`config.mk`:
```
export PLATFORM = asap7
export DESIGN_NAME = lsu_mem_initiator_flat
export DESIGN_NICKNAME = d
export VERILOG_FILES = /design/src/rtl/lsu_mem_initiator_pkg.sv /design/src/rtl/lsu_mem_initiator_if.sv /design/src/rtl/lsu_mem_initiator_load_merge.sv /design/src/rtl/lsu_mem_initiator.sv /design/src/flat_wrapper.sv
export SDC_FILE = /design/constraint.sdc
export NUM_CORES = 1
export LEC_CHECK = 0
export ABC_AREA = 1
export BUFFER_PORTS_ARGS = -buffer_cell BUFx2_ASAP7_75t_R
export CAP_MARGIN = 30
export CORE_MARGIN = 1.5
export CORE_UTILIZATION = 57
export CORNER = BC
export DETAILED_ROUTE_END_ITERATION = 16
export HOLD_SLACK_MARGIN = 10.0
export PLACE_DENSITY_LB_ADDON = 0.2
export SLEW_MARGIN = 25
export SYNTH_ARGS = -nofsm -noshare
export SYNTH_HDL_FRONTEND = slang
export SYNTH_SLANG_ARGS = --single-unit
```
`constraint.sdc`:
```
# times in ps, capacitances in fF
create_clock -name clk -period 370 [get_ports clk]
set_input_delay 18.5 -clock clk [delete_from_list [all_inputs] [get_ports clk]]
set_output_delay 18.5 -clock clk [all_outputs]
set_load 0.5 [all_outputs]
```
`src/rtl/lsu_mem_initiator_pkg.sv`:
```
// lsu_pkg: access codes, FSM encoding and size/alignment helpers for the load/store initiator
package lsu_pkg;
   localparam logic [2:0] F3_B  = 3'b000;
   localparam logic [2:0] F3_H  = 3'b001;
   localparam logic [2:0] F3_W  = 3'b010;
   localparam logic [2:0] F3_BU = 3'b100;
   localparam logic [2:0] F3_HU = 3'b101;

   typedef enum logic [2:0] {IDLE, LD0, LD1, STB, ST, RESP} state_t;

   function automatic logic [2:0] size_of(input logic [2:0] f3);
      return (f3 == F3_W) ? 3'd4 : (f3 == F3_H || f3 == F3_HU) ? 3'd2 : 3'd1;
   endfunction

   function automatic logic is_misaligned(input logic [2:0] f3, input logic [1:0] off);
      return ((f3 == F3_H || f3 == F3_HU) && off[0]) || (f3 == F3_W && off != 2'd0);
   endfunction

   // unsigned widths only exist for loads
   function automatic logic f3_legal(input logic [2:0] f3, input logic store);
      return f3 == F3_B || f3 == F3_H || f3 == F3_W || (!store && (f3 == F3_BU || f3 == F3_HU));
   endfunction
endpackage

```
`src/rtl/lsu_mem_initiator_if.sv`:
```
// lsu_mem_initiator_if: execute-stage request/response and data RAM signals of the load/store initiator
interface lsu_mem_initiator_if;
   logic        req_valid;
   logic        req_ready;
   logic        req_store;
   logic [2:0]  req_funct3;
   logic [31:0] req_addr;
   logic [31:0] req_wdata;
   logic        resp_valid;
   logic [31:0] resp_rdata;
   logic        resp_fault;
   logic        mem_load;
   logic        mem_store;
   logic [2:0]  mem_access;
   logic [31:0] mem_addr;
   logic [31:0] mem_wdata;
   logic [31:0] mem_rdata;

   modport master (
      input  req_valid, req_store, req_funct3, req_addr, req_wdata, mem_rdata,
      output req_ready, resp_valid, resp_rdata, resp_fault,
             mem_load, mem_store, mem_access, mem_addr, mem_wdata
   );

   modport slave (
      output req_valid, req_store, req_funct3, req_addr, req_wdata, mem_rdata,
      input  req_ready, resp_valid, resp_rdata, resp_fault,
             mem_load, mem_store, mem_access, mem_addr, mem_wdata
   );
endinterface

```
`src/rtl/lsu_mem_initiator_load_merge.sv`:
```
// lsu_load_merge: extracts a misaligned load from two consecutive RAM words and extends it
module lsu_load_merge
   import lsu_pkg::*;
(
   input  logic [63:0] words,
   input  logic [1:0]  off,
   input  logic [2:0]  funct3,
   output logic [31:0] data
);
   logic [31:0] sh;

   assign sh = 32'(words >> {off, 3'b000});

   always_comb
      data = funct3 == F3_B  ? {{24{sh[7]}}, sh[7:0]} :
             funct3 == F3_H  ? {{16{sh[15]}}, sh[15:0]} :
             funct3 == F3_BU ? {24'b0, sh[7:0]} :
             funct3 == F3_HU ? {16'b0, sh[15:0]} : sh;
endmodule

```
`src/rtl/lsu_mem_initiator.sv`:
```
// lsu_mem_initiator: load/store initiator from execute stage to byte-enabled data RAM;
// misaligned loads become one or two word reads, misaligned stores become byte writes.
module lsu_mem_initiator
   import lsu_pkg::*;
#(
   parameter bit MISALIGN_EN = 1'b1
) (
   input logic clk,
   input logic rst_n,
   lsu_mem_initiator_if.master bus
);
   state_t      state, nxt;
   logic [2:0]  f3_q;
   logic [31:0] a_q, wd_q, w0_q, res_q;
   logic        flt_q;
   logic [1:0]  cnt;
   logic        hs, mis_in, flt_in, mis, two;
   logic [2:0]  sz;
   logic [31:0] wbase, merged;
   logic [7:0]  wbyte;

   assign bus.req_ready  = state == IDLE && rst_n;
   assign hs             = bus.req_valid && bus.req_ready;
   assign mis_in         = is_misaligned(bus.req_funct3, bus.req_addr[1:0]);
   assign flt_in         = !f3_legal(bus.req_funct3, bus.req_store) || (mis_in && !MISALIGN_EN);
   assign mis            = is_misaligned(f3_q, a_q[1:0]);
   assign sz             = size_of(f3_q);
   assign two            = {1'b0, a_q[1:0]} + sz > 3'd4;
   assign wbase          = {a_q[31:2], 2'b00};
   assign wbyte          = 8'(wd_q >> {cnt, 3'b000});
   assign bus.resp_rdata = res_q;
   assign bus.resp_fault = flt_q;

   // in LD1 the low word was captured last cycle, the high word is on the bus now
   lsu_load_merge u_merge (
      .words  ({bus.mem_rdata, state == LD1 ? w0_q : bus.mem_rdata}),
      .off    (a_q[1:0]),
      .funct3 (f3_q),
      .data   (merged)
   );

   always_ff @(posedge clk or negedge rst_n)
      if (!rst_n) state <= IDLE;
      else        state <= nxt;

   always_comb begin
      nxt            = state;
      bus.resp_valid = 1'b0;
      bus.mem_load   = 1'b0;
      bus.mem_store  = 1'b0;
      bus.mem_access = 3'b000;
      bus.mem_addr   = 32'b0;
      bus.mem_wdata  = 32'b0;
      case (state)
         IDLE: if (hs) nxt = flt_in ? RESP : bus.req_store ? (mis_in ? STB : ST) : LD0;
         LD0: begin
            bus.mem_load   = 1'b1;
            bus.mem_access = mis ? F3_W : f3_q;
            bus.mem_addr   = mis ? wbase : a_q;
            nxt            = mis && two ? LD1 : RESP;
         end
         LD1: begin
            bus.mem_load   = 1'b1;
            bus.mem_access = F3_W;
            bus.mem_addr   = wbase + 32'd4;
            nxt            = RESP;
         end
         ST: begin
            bus.mem_store  = 1'b1;
            bus.mem_access = f3_q;
            bus.mem_addr   = a_q;
            bus.mem_wdata  = wd_q;
            nxt            = RESP;
         end
         STB: begin
            bus.mem_store  = 1'b1;
            bus.mem_access = F3_B;
            bus.mem_addr   = a_q + {30'b0, cnt};
            bus.mem_wdata  = {24'b0, wbyte};
            nxt            = {1'b0, cnt} == sz - 3'd1 ? RESP : STB;
         end
         RESP: begin
            bus.resp_valid = 1'b1;
            nxt            = IDLE;
         end
         default: nxt = IDLE;
      endcase
   end

   always_ff @(posedge clk or negedge rst_n)
      if (!rst_n) begin
         f3_q  <= 3'b0;
         a_q   <= 32'b0;
         wd_q  <= 32'b0;
         w0_q  <= 32'b0;
         res_q <= 32'b0;
         flt_q <= 1'b0;
         cnt   <= 2'b0;
      end else begin
         if (hs) begin
            f3_q  <= bus.req_funct3;
            a_q   <= bus.req_addr;
            wd_q  <= bus.req_wdata;
            res_q <= 32'b0;
            flt_q <= flt_in;
            cnt   <= 2'b0;
         end
         if (state == LD0) begin
            w0_q  <= bus.mem_rdata;
            res_q <= mis ? merged : bus.mem_rdata;
         end
         if (state == LD1) res_q <= merged;
         if (state == STB) cnt <= cnt + 2'd1;
      end
endmodule
```
`src/flat_wrapper.sv`:
```
// flat-port wrapper written by rule: the top's interface ports become plain ports
module lsu_mem_initiator_flat import lsu_pkg::*;
#(
   parameter bit MISALIGN_EN = 1'b1
)
  (clk, rst_n, bus_req_valid, bus_req_store, bus_req_funct3, bus_req_addr, bus_req_wdata, bus_mem_rdata, bus_req_ready, bus_resp_valid, bus_resp_rdata, bus_resp_fault, bus_mem_load, bus_mem_store, bus_mem_access, bus_mem_addr, bus_mem_wdata);
  lsu_mem_initiator_if bus_i ();
  input logic clk;
  input logic rst_n;
  input wire logic [$bits(bus_i.req_valid)-1:0] bus_req_valid;
  input wire logic [$bits(bus_i.req_store)-1:0] bus_req_store;
  input wire logic [$bits(bus_i.req_funct3)-1:0] bus_req_funct3;
  input wire logic [$bits(bus_i.req_addr)-1:0] bus_req_addr;
  input wire logic [$bits(bus_i.req_wdata)-1:0] bus_req_wdata;
  input wire logic [$bits(bus_i.mem_rdata)-1:0] bus_mem_rdata;
  output wire logic [$bits(bus_i.req_ready)-1:0] bus_req_ready;
  output wire logic [$bits(bus_i.resp_valid)-1:0] bus_resp_valid;
  output wire logic [$bits(bus_i.resp_rdata)-1:0] bus_resp_rdata;
  output wire logic [$bits(bus_i.resp_fault)-1:0] bus_resp_fault;
  output wire logic [$bits(bus_i.mem_load)-1:0] bus_mem_load;
  output wire logic [$bits(bus_i.mem_store)-1:0] bus_mem_store;
  output wire logic [$bits(bus_i.mem_access)-1:0] bus_mem_access;
  output wire logic [$bits(bus_i.mem_addr)-1:0] bus_mem_addr;
  output wire logic [$bits(bus_i.mem_wdata)-1:0] bus_mem_wdata;
  assign bus_i.req_valid = bus_req_valid;
  assign bus_i.req_store = bus_req_store;
  assign bus_i.req_funct3 = bus_req_funct3;
  assign bus_i.req_addr = bus_req_addr;
  assign bus_i.req_wdata = bus_req_wdata;
  assign bus_i.mem_rdata = bus_mem_rdata;
  assign bus_req_ready = bus_i.req_ready;
  assign bus_resp_valid = bus_i.resp_valid;
  assign bus_resp_rdata = bus_i.resp_rdata;
  assign bus_resp_fault = bus_i.resp_fault;
  assign bus_mem_load = bus_i.mem_load;
  assign bus_mem_store = bus_i.mem_store;
  assign bus_mem_access = bus_i.mem_access;
  assign bus_mem_addr = bus_i.mem_addr;
  assign bus_mem_wdata = bus_i.mem_wdata;
  lsu_mem_initiator #(.MISALIGN_EN(MISALIGN_EN)) u_core (.clk(clk), .rst_n(rst_n), .bus(bus_i));
endmodule
```
==> metrics, run 1 <==
outcome finished, final reports clean; dominant delay contributor by cell family on the critical path buffers and inverters; via density per instance 7.06; Worst-Skew Late Latency 69 ps; H-Tree Depth 4; Synth Instances 1277; Max Used Layer M5; multi-input logic area 88.8 um2; FF+latch count, synth 137; Stages on worst setup path 11; Vias 14900; DPL Wire Length 2780 um; Tcrit/Tclk final 0.977; ranking of synthesized cells by area DFFASRHQNx1, AO21x1, NOR2x1; Seq/Total Area, Yosys 0.338; filler cell count 1246; CP endpoint kind primary output; Slew HR 0.448; Final Max Tran Viols 0; CTS buffer count 17; Final Skew 10.0 ps; data required time of the worst path 352 ps; Mean Syn Cell Area 0.120 um2; crit path launch u_core.cnt[0]$_DFFE_PN0P_; commonest cells in the netlist AO21x1, NOR2x1, DFFASRHQNx1; first-pass GRT wire length 6830 um; Sw Ratio 0.436; # diodes 0; clock-pin transition on the worst setup and hold timing paths 15 ps; pin count of the biggest net entering global routing 102; Rows 60; Syn. warnings 1; Pre-antenna DRT Iters 4; Tightest Pin Transition 177 ps; remaining global-route overflow 0; Peak supply drop 9260 uV; Seq. cell area 51.9 um2; WL M3 2490 um; DP Area 173 um2; crit path DAT 343 ps; DR WL M4 581 um; Die Y 19.4 um; final wirelength 4520 um; count leader, synth AO21x1; Die Area 377 um2; crit-path max cell delay 40 ps; core area 265 um2; PortBufs 206; hold path startpoint bus_req_wdata[21]; Initial Utilization 0.579; Worst Path Max Fanout 20; Final setup viols 0; Post-Route Setup TNS 0 ps; post-synth top area share 0.338; max frequency 2770 MHz; Pint 2.83 mW; Synth area leader DFFASRHQNx1; wire per inst 2.15 um; RR Endpoint u_core.bus.resp_rdata[11]$_DFFE_PN0P_; root buf cell BUFx4; Post-route DRC 0; startpoint types register; reg2reg path depth 9; Clock power frac 0.116; post-synthesis async set-or-reset flop share 1.00; sw power 2.18 mW; Hold WC Path Type input port to register; fin crit period 361 ps; Flop pwr share 0.260; CP endpoint bus_mem_addr[31]; gpl congestion 0.577; reg2reg setup slack 48 ps; post-synth cell types 36; vias in the first global route 13600; combinational power share 0.624; die span in x 19.4 um; share of cells above drive strength 1 0.434; synth-to-layout area growth 36.5%; CTS tree built; Finished Cell Area 210 um2; Crit-path slowest cell DFFASRHQNx1; Max Root-Sink Buffers 2; initial DRC count 323; M2 wire length 1290 um; Leak Pwr 109 nW; worst r2r src u_core.state[2]$_DFFE_PN0P_; clk sink count 137; total track usage 0.136; critical path class register to primary output; PwrDens 23900 mW/mm2; Most used DFF post-synth DFFASRHQNx1; Routed Antenna Nets 0; Max Cap Viol 0; # nets final 2079; cell breakdown of the critical path BUFx3 -> NOR2x1 -> FAx1 -> BUFx3 -> AO21x1 -> INVx1 -> NAND2x1 -> NOR2x1 -> AND3x1 -> AO21x1 -> BUFx2; final hold vios 0; Buf+Inv Stages, Crit Path 4; Netlist Area Pre-Place 154 um2; Top Ports 207
## kinds of logic (layout without fill, tap and decap cells)
kind of cell    after synthesis  in the layout  share of synthesized area
compound gates              488            488                      0.327
simple gates                419            419                      0.246
buf+inv                     227            802                     0.0838
flops                       137            137                      0.338
xor+xnor                      4              4                    0.00418
fa+ha+maj                     1              1                    0.00133
other cells                   1            137                   0.000285
## worst min-delay path by stage
stage	to	slack [ps]	cells after the start
global placement	u_core.wd_q[13]$_DFFE_PN0P_	30	1
floorplan	u_core.a_q[0]$_DFFE_PN0P_	2	0
detailed placement	u_core.wd_q[13]$_DFFE_PN0P_	30	1
finish	u_core.wd_q[21]$_DFFE_PN0P_	11	6
CTS	u_core.wd_q[9]$_DFFE_PN0P_	-0.7	5
global route	u_core.wd_q[28]$_DFFE_PN0P_	10	6
## sequential cells by signal (all words and copies together) (netlist names)
signal	count
u_core.state	3
u_core.cnt	2
u_core.a_q	32
u_core.wd_q	32
u_core.bus.resp_fault	1
u_core.f3_q	3
u_core.bus.resp_rdata	32
u_core.w0_q	32
## through the flow
step	util	cells	hold WS [ps]	setup slack (ps)	power, mW
floorplan	-	1413	1.60	44.4	3.54
global placement	0.654	1671	30.1	56.6	3.98
detailed placement	0.654	1671	29.7	47.3	4.01
CTS	0.771	2044	-0.724	0.971	4.90
global route	0.791	2108	10.4	-1.45	5.16
finish	0.791	2108	11.0	8.59	5.01
## cell type report
class / instances / area share
tie: 137 / 0.0286
clock inverter: 13 / 0.0111
timing repair buffer: 629 / 0.224
multi-input combinational: 912 / 0.424
clock buffer: 19 / 0.0177
inverter: 141 / 0.0304
sequential: 137 / 0.248
tap: 120 / 0.0167
## metal layers
| layer | track usage | vias to the layer above |
|---|---|---|
| M1 | - | 5452 |
| M4 | 0.0368 | 181 |
| M2 | 0.281 | 7929 |
| M3 | 0.308 | 1318 |
| M6 | 0 | 0 |
| M5 | 0.0316 | 0 |
| M7 | 0 | - |
## cells in the final DEF (no fill, tap or decap), types with 6 or more instances in the layout
cell,n
AND2x2,80
AND3x1,50
AO21x1,202
AOI21x1,75
BUFx10,16
BUFx2,605
BUFx3,17
DFFASRHQNx1,137
INVx1,129
INVx2,10
NAND2x1,83
NAND3x1,6
NOR2x1,183
OA21x2,92
OAI21x1,101
TIEHIx1,137
## power by group through the flow
| stage | registers, mW | logic (mW) | clock network (mW) |
|---|---|---|---|
| 2_1_floorplan | 1.22 | 2.32 | 0 |
| 3_3_place_gp | 1.31 | 2.67 | 0 |
| 3_5_place_dp | 1.31 | 2.70 | 0 |
| 4_1_cts | 1.30 | 3.02 | 0.579 |
| 5_1_grt | 1.32 | 3.24 | 0.599 |
| 6_report | 1.30 | 3.12 | 0.581 |
## what timing repair did
item | 4_1_cts | 5_1_grt
hold endpoints to repair | 171 | 82
gates resized for setup | 0 | 1
setup buffers | 0 | 3
hold buffers | 341 | 59
setup endpoints to repair | 0 | 9
## tightest hold or removal path, delay by kind of cell
kind                   cells  cell delay, ps
AOI/OAI and AO/OA          1              14
buffers and inverters      5              59
Power figures use the tool's default switching activity.
==> run 2: changes to the inputs <==
==> constraint.sdc (replaced) <==
# times in ps, capacitances in fF
create_clock -name clk -period 420 [get_ports clk]
set_input_delay 21 -clock clk [delete_from_list [all_inputs] [get_ports clk]]
set_output_delay 21 -clock clk [all_outputs]
set_load 0.5 [all_outputs]
==> run 2 against run 1 <==
Die area unchanged. Largest power group unchanged. Hold slack worse by 0.17 ps. Count of clock-buffer cells in the layout increased by 1. Clock skew decreased by 4.9 ps. Design area shrank 0.88%.
==> metrics, run 2 (synthesis results as in run 1) <==
outcome finished, final reports clean; final wirelength 4400 um (-2.7%); M2 wire length 1280 um (about the same); Rows 60 (unchanged); die span in x 19.4 um (unchanged); WL M3 2420 um (-3.0%); Hold WC Path Type input port to asynchronous set/reset pin; commonest non-fill, non-tap cell in the layout BUFx2; vias in the first global route 13200 (-2.5%); Leak Pwr 107 nW (-1.3%); Die Y 19.4 um (unchanged); clk sink count 137 (unchanged); max frequency 2530 MHz; DR WL M4 522 um (-10%); H-Tree Depth 4 (unchanged); first-pass GRT wire length 6680 um (-2.2%); Post-route DRC 0 (unchanged); Final setup viols 0 (unchanged); pin count of the biggest net entering global routing 133 (+30%); Die Area 377 um2 (unchanged); Top Ports 207 (unchanged); PwrDens 21100 mW/mm2 (-12%); # nets final 2058 (-1.0%); Worst-Skew Late Latency 64 ps (-5 ps); # diodes 0 (unchanged); Initial Utilization 0.579 (unchanged); fin crit period 395 ps; Pre-antenna DRT Iters 4 (unchanged); final hold vios 0 (unchanged); Tightest Pin Transition 245 ps (+68.2 ps); total power 4.39 mW (-12%); RSZ-0062 raised after global routing no; Max Root-Sink Buffers 2 (unchanged); Worst Path Max Fanout 11 (-45%); startpoint types register; data required time of the worst path 399 ps (+48 ps); share of cells above drive strength 1 0.428 (-0.00604); Vias 14500 (-2.8%); Finished Cell Area 208 um2 (-0.88%); PortBufs 206 (unchanged); CTS buffer count 17 (unchanged); DP Area 173 um2 (-0.17%); Slew HR 0.235 (-0.213); Max Cap Viol 0 (unchanged); initial DRC count 298 (-7.7%); filler cell count 1239 (-0.56%); Final Max Tran Viols 0 (unchanged); crit path DAT 374 ps (+31 ps); gpl congestion 0.585 (+1.4%); via density per instance 6.93 (-1.8%); total track usage 0.133 (-0.00292); DPL Wire Length 2790 um (+0.13%); wire per inst 2.11 um (-1.7%); CP endpoint kind primary output; Tcrit/Tclk final 0.941; Peak supply drop 8280 uV (-11%); clock-pin transition on the worst setup and hold timing paths 13 ps (-2 ps); Routed Antenna Nets 0 (unchanged); most frequent cells in the layout BUFx2, AO21x1, NOR2x1; Final Skew 5.18 ps (-4.85 ps); core area 265 um2 (unchanged); remaining global-route overflow 0 (unchanged); synth-to-layout area growth 35.3%; Fin Hold WS 10.9 ps (-0.167 ps); CTS tree built; critical path class register to primary output; root buf cell BUFx4; Post-Route Setup TNS 0 ps (unchanged); post-CTS setup buffers 0 (unchanged)
run 2: changes by cell type in the layout (fill, tap and decap cells not counted):
cell and change:
BUFx2 -15, INVx5 +1, BUFx3 -2, BUFx16f -1
BUFx12 +1, INVx3 -2, BUFx6f -3
run 2: final timing paths:
| path | depth (start not counted) | from | end | slack [ps] |
|---|---|---|---|---|
| worst max register to register | 7 | u_core.state[0]$_DFFE_PN0P_ | u_core.a_q[21]$_DFFE_PN0P_ | 67 |
| max in group asynchronous | 5 | rst_n | u_core.w0_q[12]$_DFFE_PN0P_ | 326 |
| worst min register to register | 1 | u_core.bus.resp_rdata[7]$_DFFE_PN0P_ | u_core.bus.resp_rdata[7]$_DFFE_PN0P_ | 46 |
| min in group clk | 5 | bus_mem_rdata[15] | u_core.w0_q[15]$_DFFE_PN0P_ | 12 |
| worst min-delay path | 5 | rst_n | u_core.a_q[3]$_DFFE_PN0P_ | 11 |
| worst max-delay path | 10 | u_core.cnt[1]$_DFFE_PN0P_ | bus_mem_addr[28] | 25 |
run 2: metal layers:
layer | global-route usage | up-vias | part of all wire
M3 | 0.305 | 1187 | 0.55
M5 | 0.0330 | 2 | 0.040
M1 | - | 5410 | -
M6 | 0 | 0 | 0.00091
M4 | 0.0350 | 195 | 0.12
M7 | 0 | - | 0
M2 | 0.269 | 7671 | 0.29
run 2: final cells by class:
class                           count  area, um2  share of cell area
Timing Repair Buffer              608       44.9               0.216
Sequential cell                   137       51.9               0.250
Tie cell                          137       5.99              0.0288
Tap cell                          120       3.50              0.0168
Inverter                          141       6.37              0.0307
Clock buffer                       20       3.95              0.0190
Clock inverter                     12       2.27              0.0109
Multi-Input combinational cell    912       88.8               0.427
run 2: power by group:
group          switching [mW]  internal (mW)  total, mW
Clock                   0.239          0.284      0.523
Sequential              0.299          0.862       1.16
Combinational            1.37           1.34       2.71
Total                    1.90           2.49       4.39
run 2: what timing repair did:
item | CTS | global route
endpoints found under the hold margin | 171 | 57
resized for setup | 0 | 1
setup endpoints to repair | 0 | 2
hold buffers | 341 | 44
run 2: critical path, stage by stage (launching register included):
cell and delay, ps:
DFFASRHQNx1 66, INVx2 31, FAx1 46, INVx1 41, NAND2x1 35, NOR2x1 17
NAND2x1 20, OAI21x1 10, NAND2x1 15, NAND3x1 8, BUFx2 15
run 2: per-stage QoR:
step                      std cells  worst slack (ps)  utilization
after detailed placement       1669              85.1        0.653
final                          2087              24.7        0.784
after global routing           2087              10.8        0.784
after CTS                      2042              15.2        0.770
after global placement         1669              90.7        0.653
after floorplan                1413              91.9            -
==> run 3: changes to the inputs <==
--- a/config.mk
+++ b/config.mk
@@ -17,4 +17,6 @@
 export SLEW_MARGIN = 25
 export SYNTH_ARGS = -nofsm -noshare
 export SYNTH_HDL_FRONTEND = slang
+export SYNTH_HIERARCHICAL = 1
+export SYNTH_MINIMUM_KEEP_SIZE = 0
 export SYNTH_SLANG_ARGS = --single-unit
==> run 3 against run 2 <==
Critical path depth fell by 1. Wire length is 4.3% higher. Setup slack got worse by 11 ps. Sequential share of layout area is 0.65 points lower. Clock power increased by 3%. Count of clock-buffer cells in the layout grew 3. Utilization down 1.3 points. Combinational power rose by 3%. First-iteration DRC count increased by 23%. Clock skew down 0.18 ps. Sequential power is essentially flat.
==> metrics, run 3 <==
gpl congestion 0.578 (-1.2%); Initial Utilization 0.584 (+0.00521); CTS tree built; CTS resizes 0 (unchanged); Worst Path Max Fanout 11 (unchanged); Final Skew 5.01 ps (-0.175 ps); total track usage 0.137 (+0.00408); die span in x 19.8 um (+2.2%); wire per inst 2.13 um (+0.96%); CP endpoint kind primary output; Final setup viols 0 (unchanged); Rows 61 (+1.7%); sw power 1.99 mW (+4.3%); max frequency 2460 MHz (-2.8%); Crit-path slowest cell DFFASRHQNx1; count leader, synth NOR2x1; Max Cap Viol 0 (unchanged); Final Max Tran Viols 0 (unchanged); commonest non-fill, non-tap cell in the layout BUFx2; Netlist Area Pre-Place 162 um2 (+5.3%); crit-path max cell delay 62 ps (-3 ps); total power 4.45 mW (+1.4%); Seq/Total Area, Yosys 0.321 (-0.0170); critical path class register to primary output; crit path DAT 386 ps (+11 ps); post-synth top area share 0.321 (-0.0170); final hold vios 0 (unchanged); commonest cells in the netlist NOR2x1, AO21x1, INVx1; Top Ports 207 (unchanged); most frequent cells in the layout BUFx2, NOR2x1, AO21x1; Most Frequent Cell on Critical Path INVx1; data required time of the worst path 399 ps (about the same); hold buffer count at cts 356 (+4.4%); Synth area leader DFFASRHQNx1; initial DRC count 367 (+23%); Routed Antenna Nets 0 (unchanged); fin crit period 407 ps (+11.4 ps); final wirelength 4590 um (+4.3%); cell breakdown of the critical path INVx1 -> FAx1 -> AO21x1 -> INVx4 -> AND2x2 -> INVx1 -> OAI21x1 -> AND3x1 -> BUFx2; ranking of synthesized cells by area DFFASRHQNx1, NOR2x1, AO21x1; pin count of the biggest net entering global routing 68 (-49%); share of cells above drive strength 1 0.360 (-0.0682); Die Y 19.8 um (+2.2%); Synth Instances 1360 (+6.5%); Flop pwr share 0.255 (-0.009); synth-to-layout area growth 31.9%; Sw Ratio 0.446 (+0.0124); startpoint types register; Vias 15000 (+3.7%); clock-pin transition on the worst setup and hold timing paths 12 ps (about the same); Max Root-Sink Buffers 2 (unchanged); Die Area 394 um2 (+4.5%); FF+latch count, synth 137 (unchanged); Hold WC Path Type input port to register; vias in the first global route 13700 (+3.9%); # diodes 0 (unchanged); Post-route DRC 0 (unchanged); Most used DFF post-synth DFFASRHQNx1; Post-Route Setup TNS 0 ps (unchanged); Tightest Pin Transition 174 ps (-70.7 ps); Pre-antenna DRT Iters 4 (unchanged); remaining global-route overflow 0 (unchanged); # nets final 2126 (+3.3%); Worst-Skew Late Latency 64 ps (about the same); Clock power frac 0.121 (+0.002); outcome finished, final reports clean; H-Tree Depth 4 (unchanged); Leak Pwr 109 nW (+1.3%); Tcrit/Tclk final 0.968 (+0.0272); first-pass GRT wire length 6980 um (+4.5%); PortBufs 206 (unchanged); combinational power share 0.625 (+0.008); post-synthesis async set-or-reset flop share 1.00 (unchanged); Slew HR 0.456 (+0.221); RSZ-0062 raised after global routing no; Mean Syn Cell Area 0.119 um2 (-1.1%); post-synth cell types 35 (-2.8%); via density per instance 6.96 (+0.39%); post-CTS setup buffers 0 (unchanged); clk sink count 137 (unchanged); core area 277 um2 (+4.4%); Pint 2.47 mW (-0.85%); CTS buffer count 17 (unchanged); Peak supply drop 9040 uV (+9.1%); PwrDens 20900 mW/mm2 (-1.2%); root buf cell BUFx4; DPL Wire Length 2880 um (+3.3%); Syn. warnings 34 (+33)
[run 3: changes by cell type after synthesis, sizes merged, moves of 20 or more]
cell   delta
AOI21    +47
AND3     -21
NOR2     +69
OA21     -80
AND2     -26
INV      +25
NAND3    +20
NAND2    +36
[run 3: per-layer routing]
metal  part of all wire  vias to the layer above  track usage  routed length [um]
M1                    -                     5561            -                   -
M2                 0.31                     8030        0.289                1430
M3                 0.54                     1233        0.309                2470
M4                 0.11                      173       0.0320                 513
M5                0.039                        2       0.0337                 177
M6                    0                        2     0.000313                   0
M7              0.00044                        -     0.000577                   2
[run 3: through the flow]
stage / hold slack, ps / setup slack, ps / util / instances / instance area (um2)
finish: 11.9 / 13.2 / 0.771 / 2156 / 213
global route: 10.2 / 3.46 / 0.771 / 2156 / 213
CTS: 4.55 / 16.9 / 0.765 / 2134 / 212
detailed placement: 28.9 / 84.8 / 0.652 / 1747 / 180
global placement: 29.0 / 91.0 / 0.652 / 1747 / 180
floorplan: 4.10 / 116 / - / 1496 / 168
[run 3: area by class of cell]
| class | instances | area, um2 |
|---|---|---|
| inverters | 166 | 7.49 |
| tie cells | 137 | 5.99 |
| flip-flops and latches | 137 | 51.9 |
| clock buffers | 23 | 4.65 |
| clock inverters | 8 | 0.671 |
| multi-input cells | 963 | 94.9 |
| fillers | 1316 | 63.3 |
| well taps | 122 | 3.56 |
| repair buffers | 600 | 44.1 |
[run 3: power by group through the flow]
| stage | registers, mW | logic (mW) | clock network [mW] |
|---|---|---|---|
| 2_1_floorplan | 1.06 | 2.09 | 0 |
| 3_3_place_gp | 1.13 | 2.38 | 0 |
| 3_5_place_dp | 1.13 | 2.41 | 0 |
| 4_1_cts | 1.13 | 2.71 | 0.536 |
| 5_1_grt | 1.15 | 2.88 | 0.551 |
| 6_report | 1.13 | 2.78 | 0.537 |
[run 3: worst paths after layout]
kind / slack (ps) / to / from / depth (start not counted)
worst max-delay path: 13 / bus_mem_addr[10] / u_core/cnt[1]$_DFFE_PN0P_ / 9
worst max register to register: 65 / u_core/bus.resp_rdata[26]$_DFFE_PN0P_ / u_core/state[1]$_DFFE_PN0P_ / 10
worst min register to register: 48 / u_core/w0_q[7]$_DFFE_PN0P_ / u_core/w0_q[7]$_DFFE_PN0P_ / 2
max in group asynchronous: 339 / u_core/bus.resp_rdata[16]$_DFFE_PN0P_ / rst_n / 5
worst min-delay path: 12 / u_core/bus.resp_rdata[7]$_DFFE_PN0P_ / bus_mem_rdata[7] / 5
min in group asynchronous: 19 / u_core/wd_q[15]$_DFFE_PN0P_ / rst_n / 5
[run 3: worst max-delay path: cells and delay by family, from the launching register on]
| kind | cells | cell delay [ps] |
|---|---|---|
| flops | 1 | 62 |
| simple gates | 2 | 37 |
| buf+inv | 4 | 92 |
| fa+ha+maj | 1 | 62 |
| compound gates | 2 | 64 |
[run 3: cell families (layout without fill, tap and decap cells)]
kind of cell             Yosys count  count (layout)  share of synthesized area
other                              1             137                   0.000271
XOR/XNOR                           3               3                    0.00298
AO/OA/AOI/OAI                    460             460                      0.293
adder cells (fa/ha/maj)            1               1                    0.00126
buffers and inverters            259             797                     0.0933
flip-flops                       137             137                      0.321
AND/OR/NAND/NOR                  499             499                      0.288
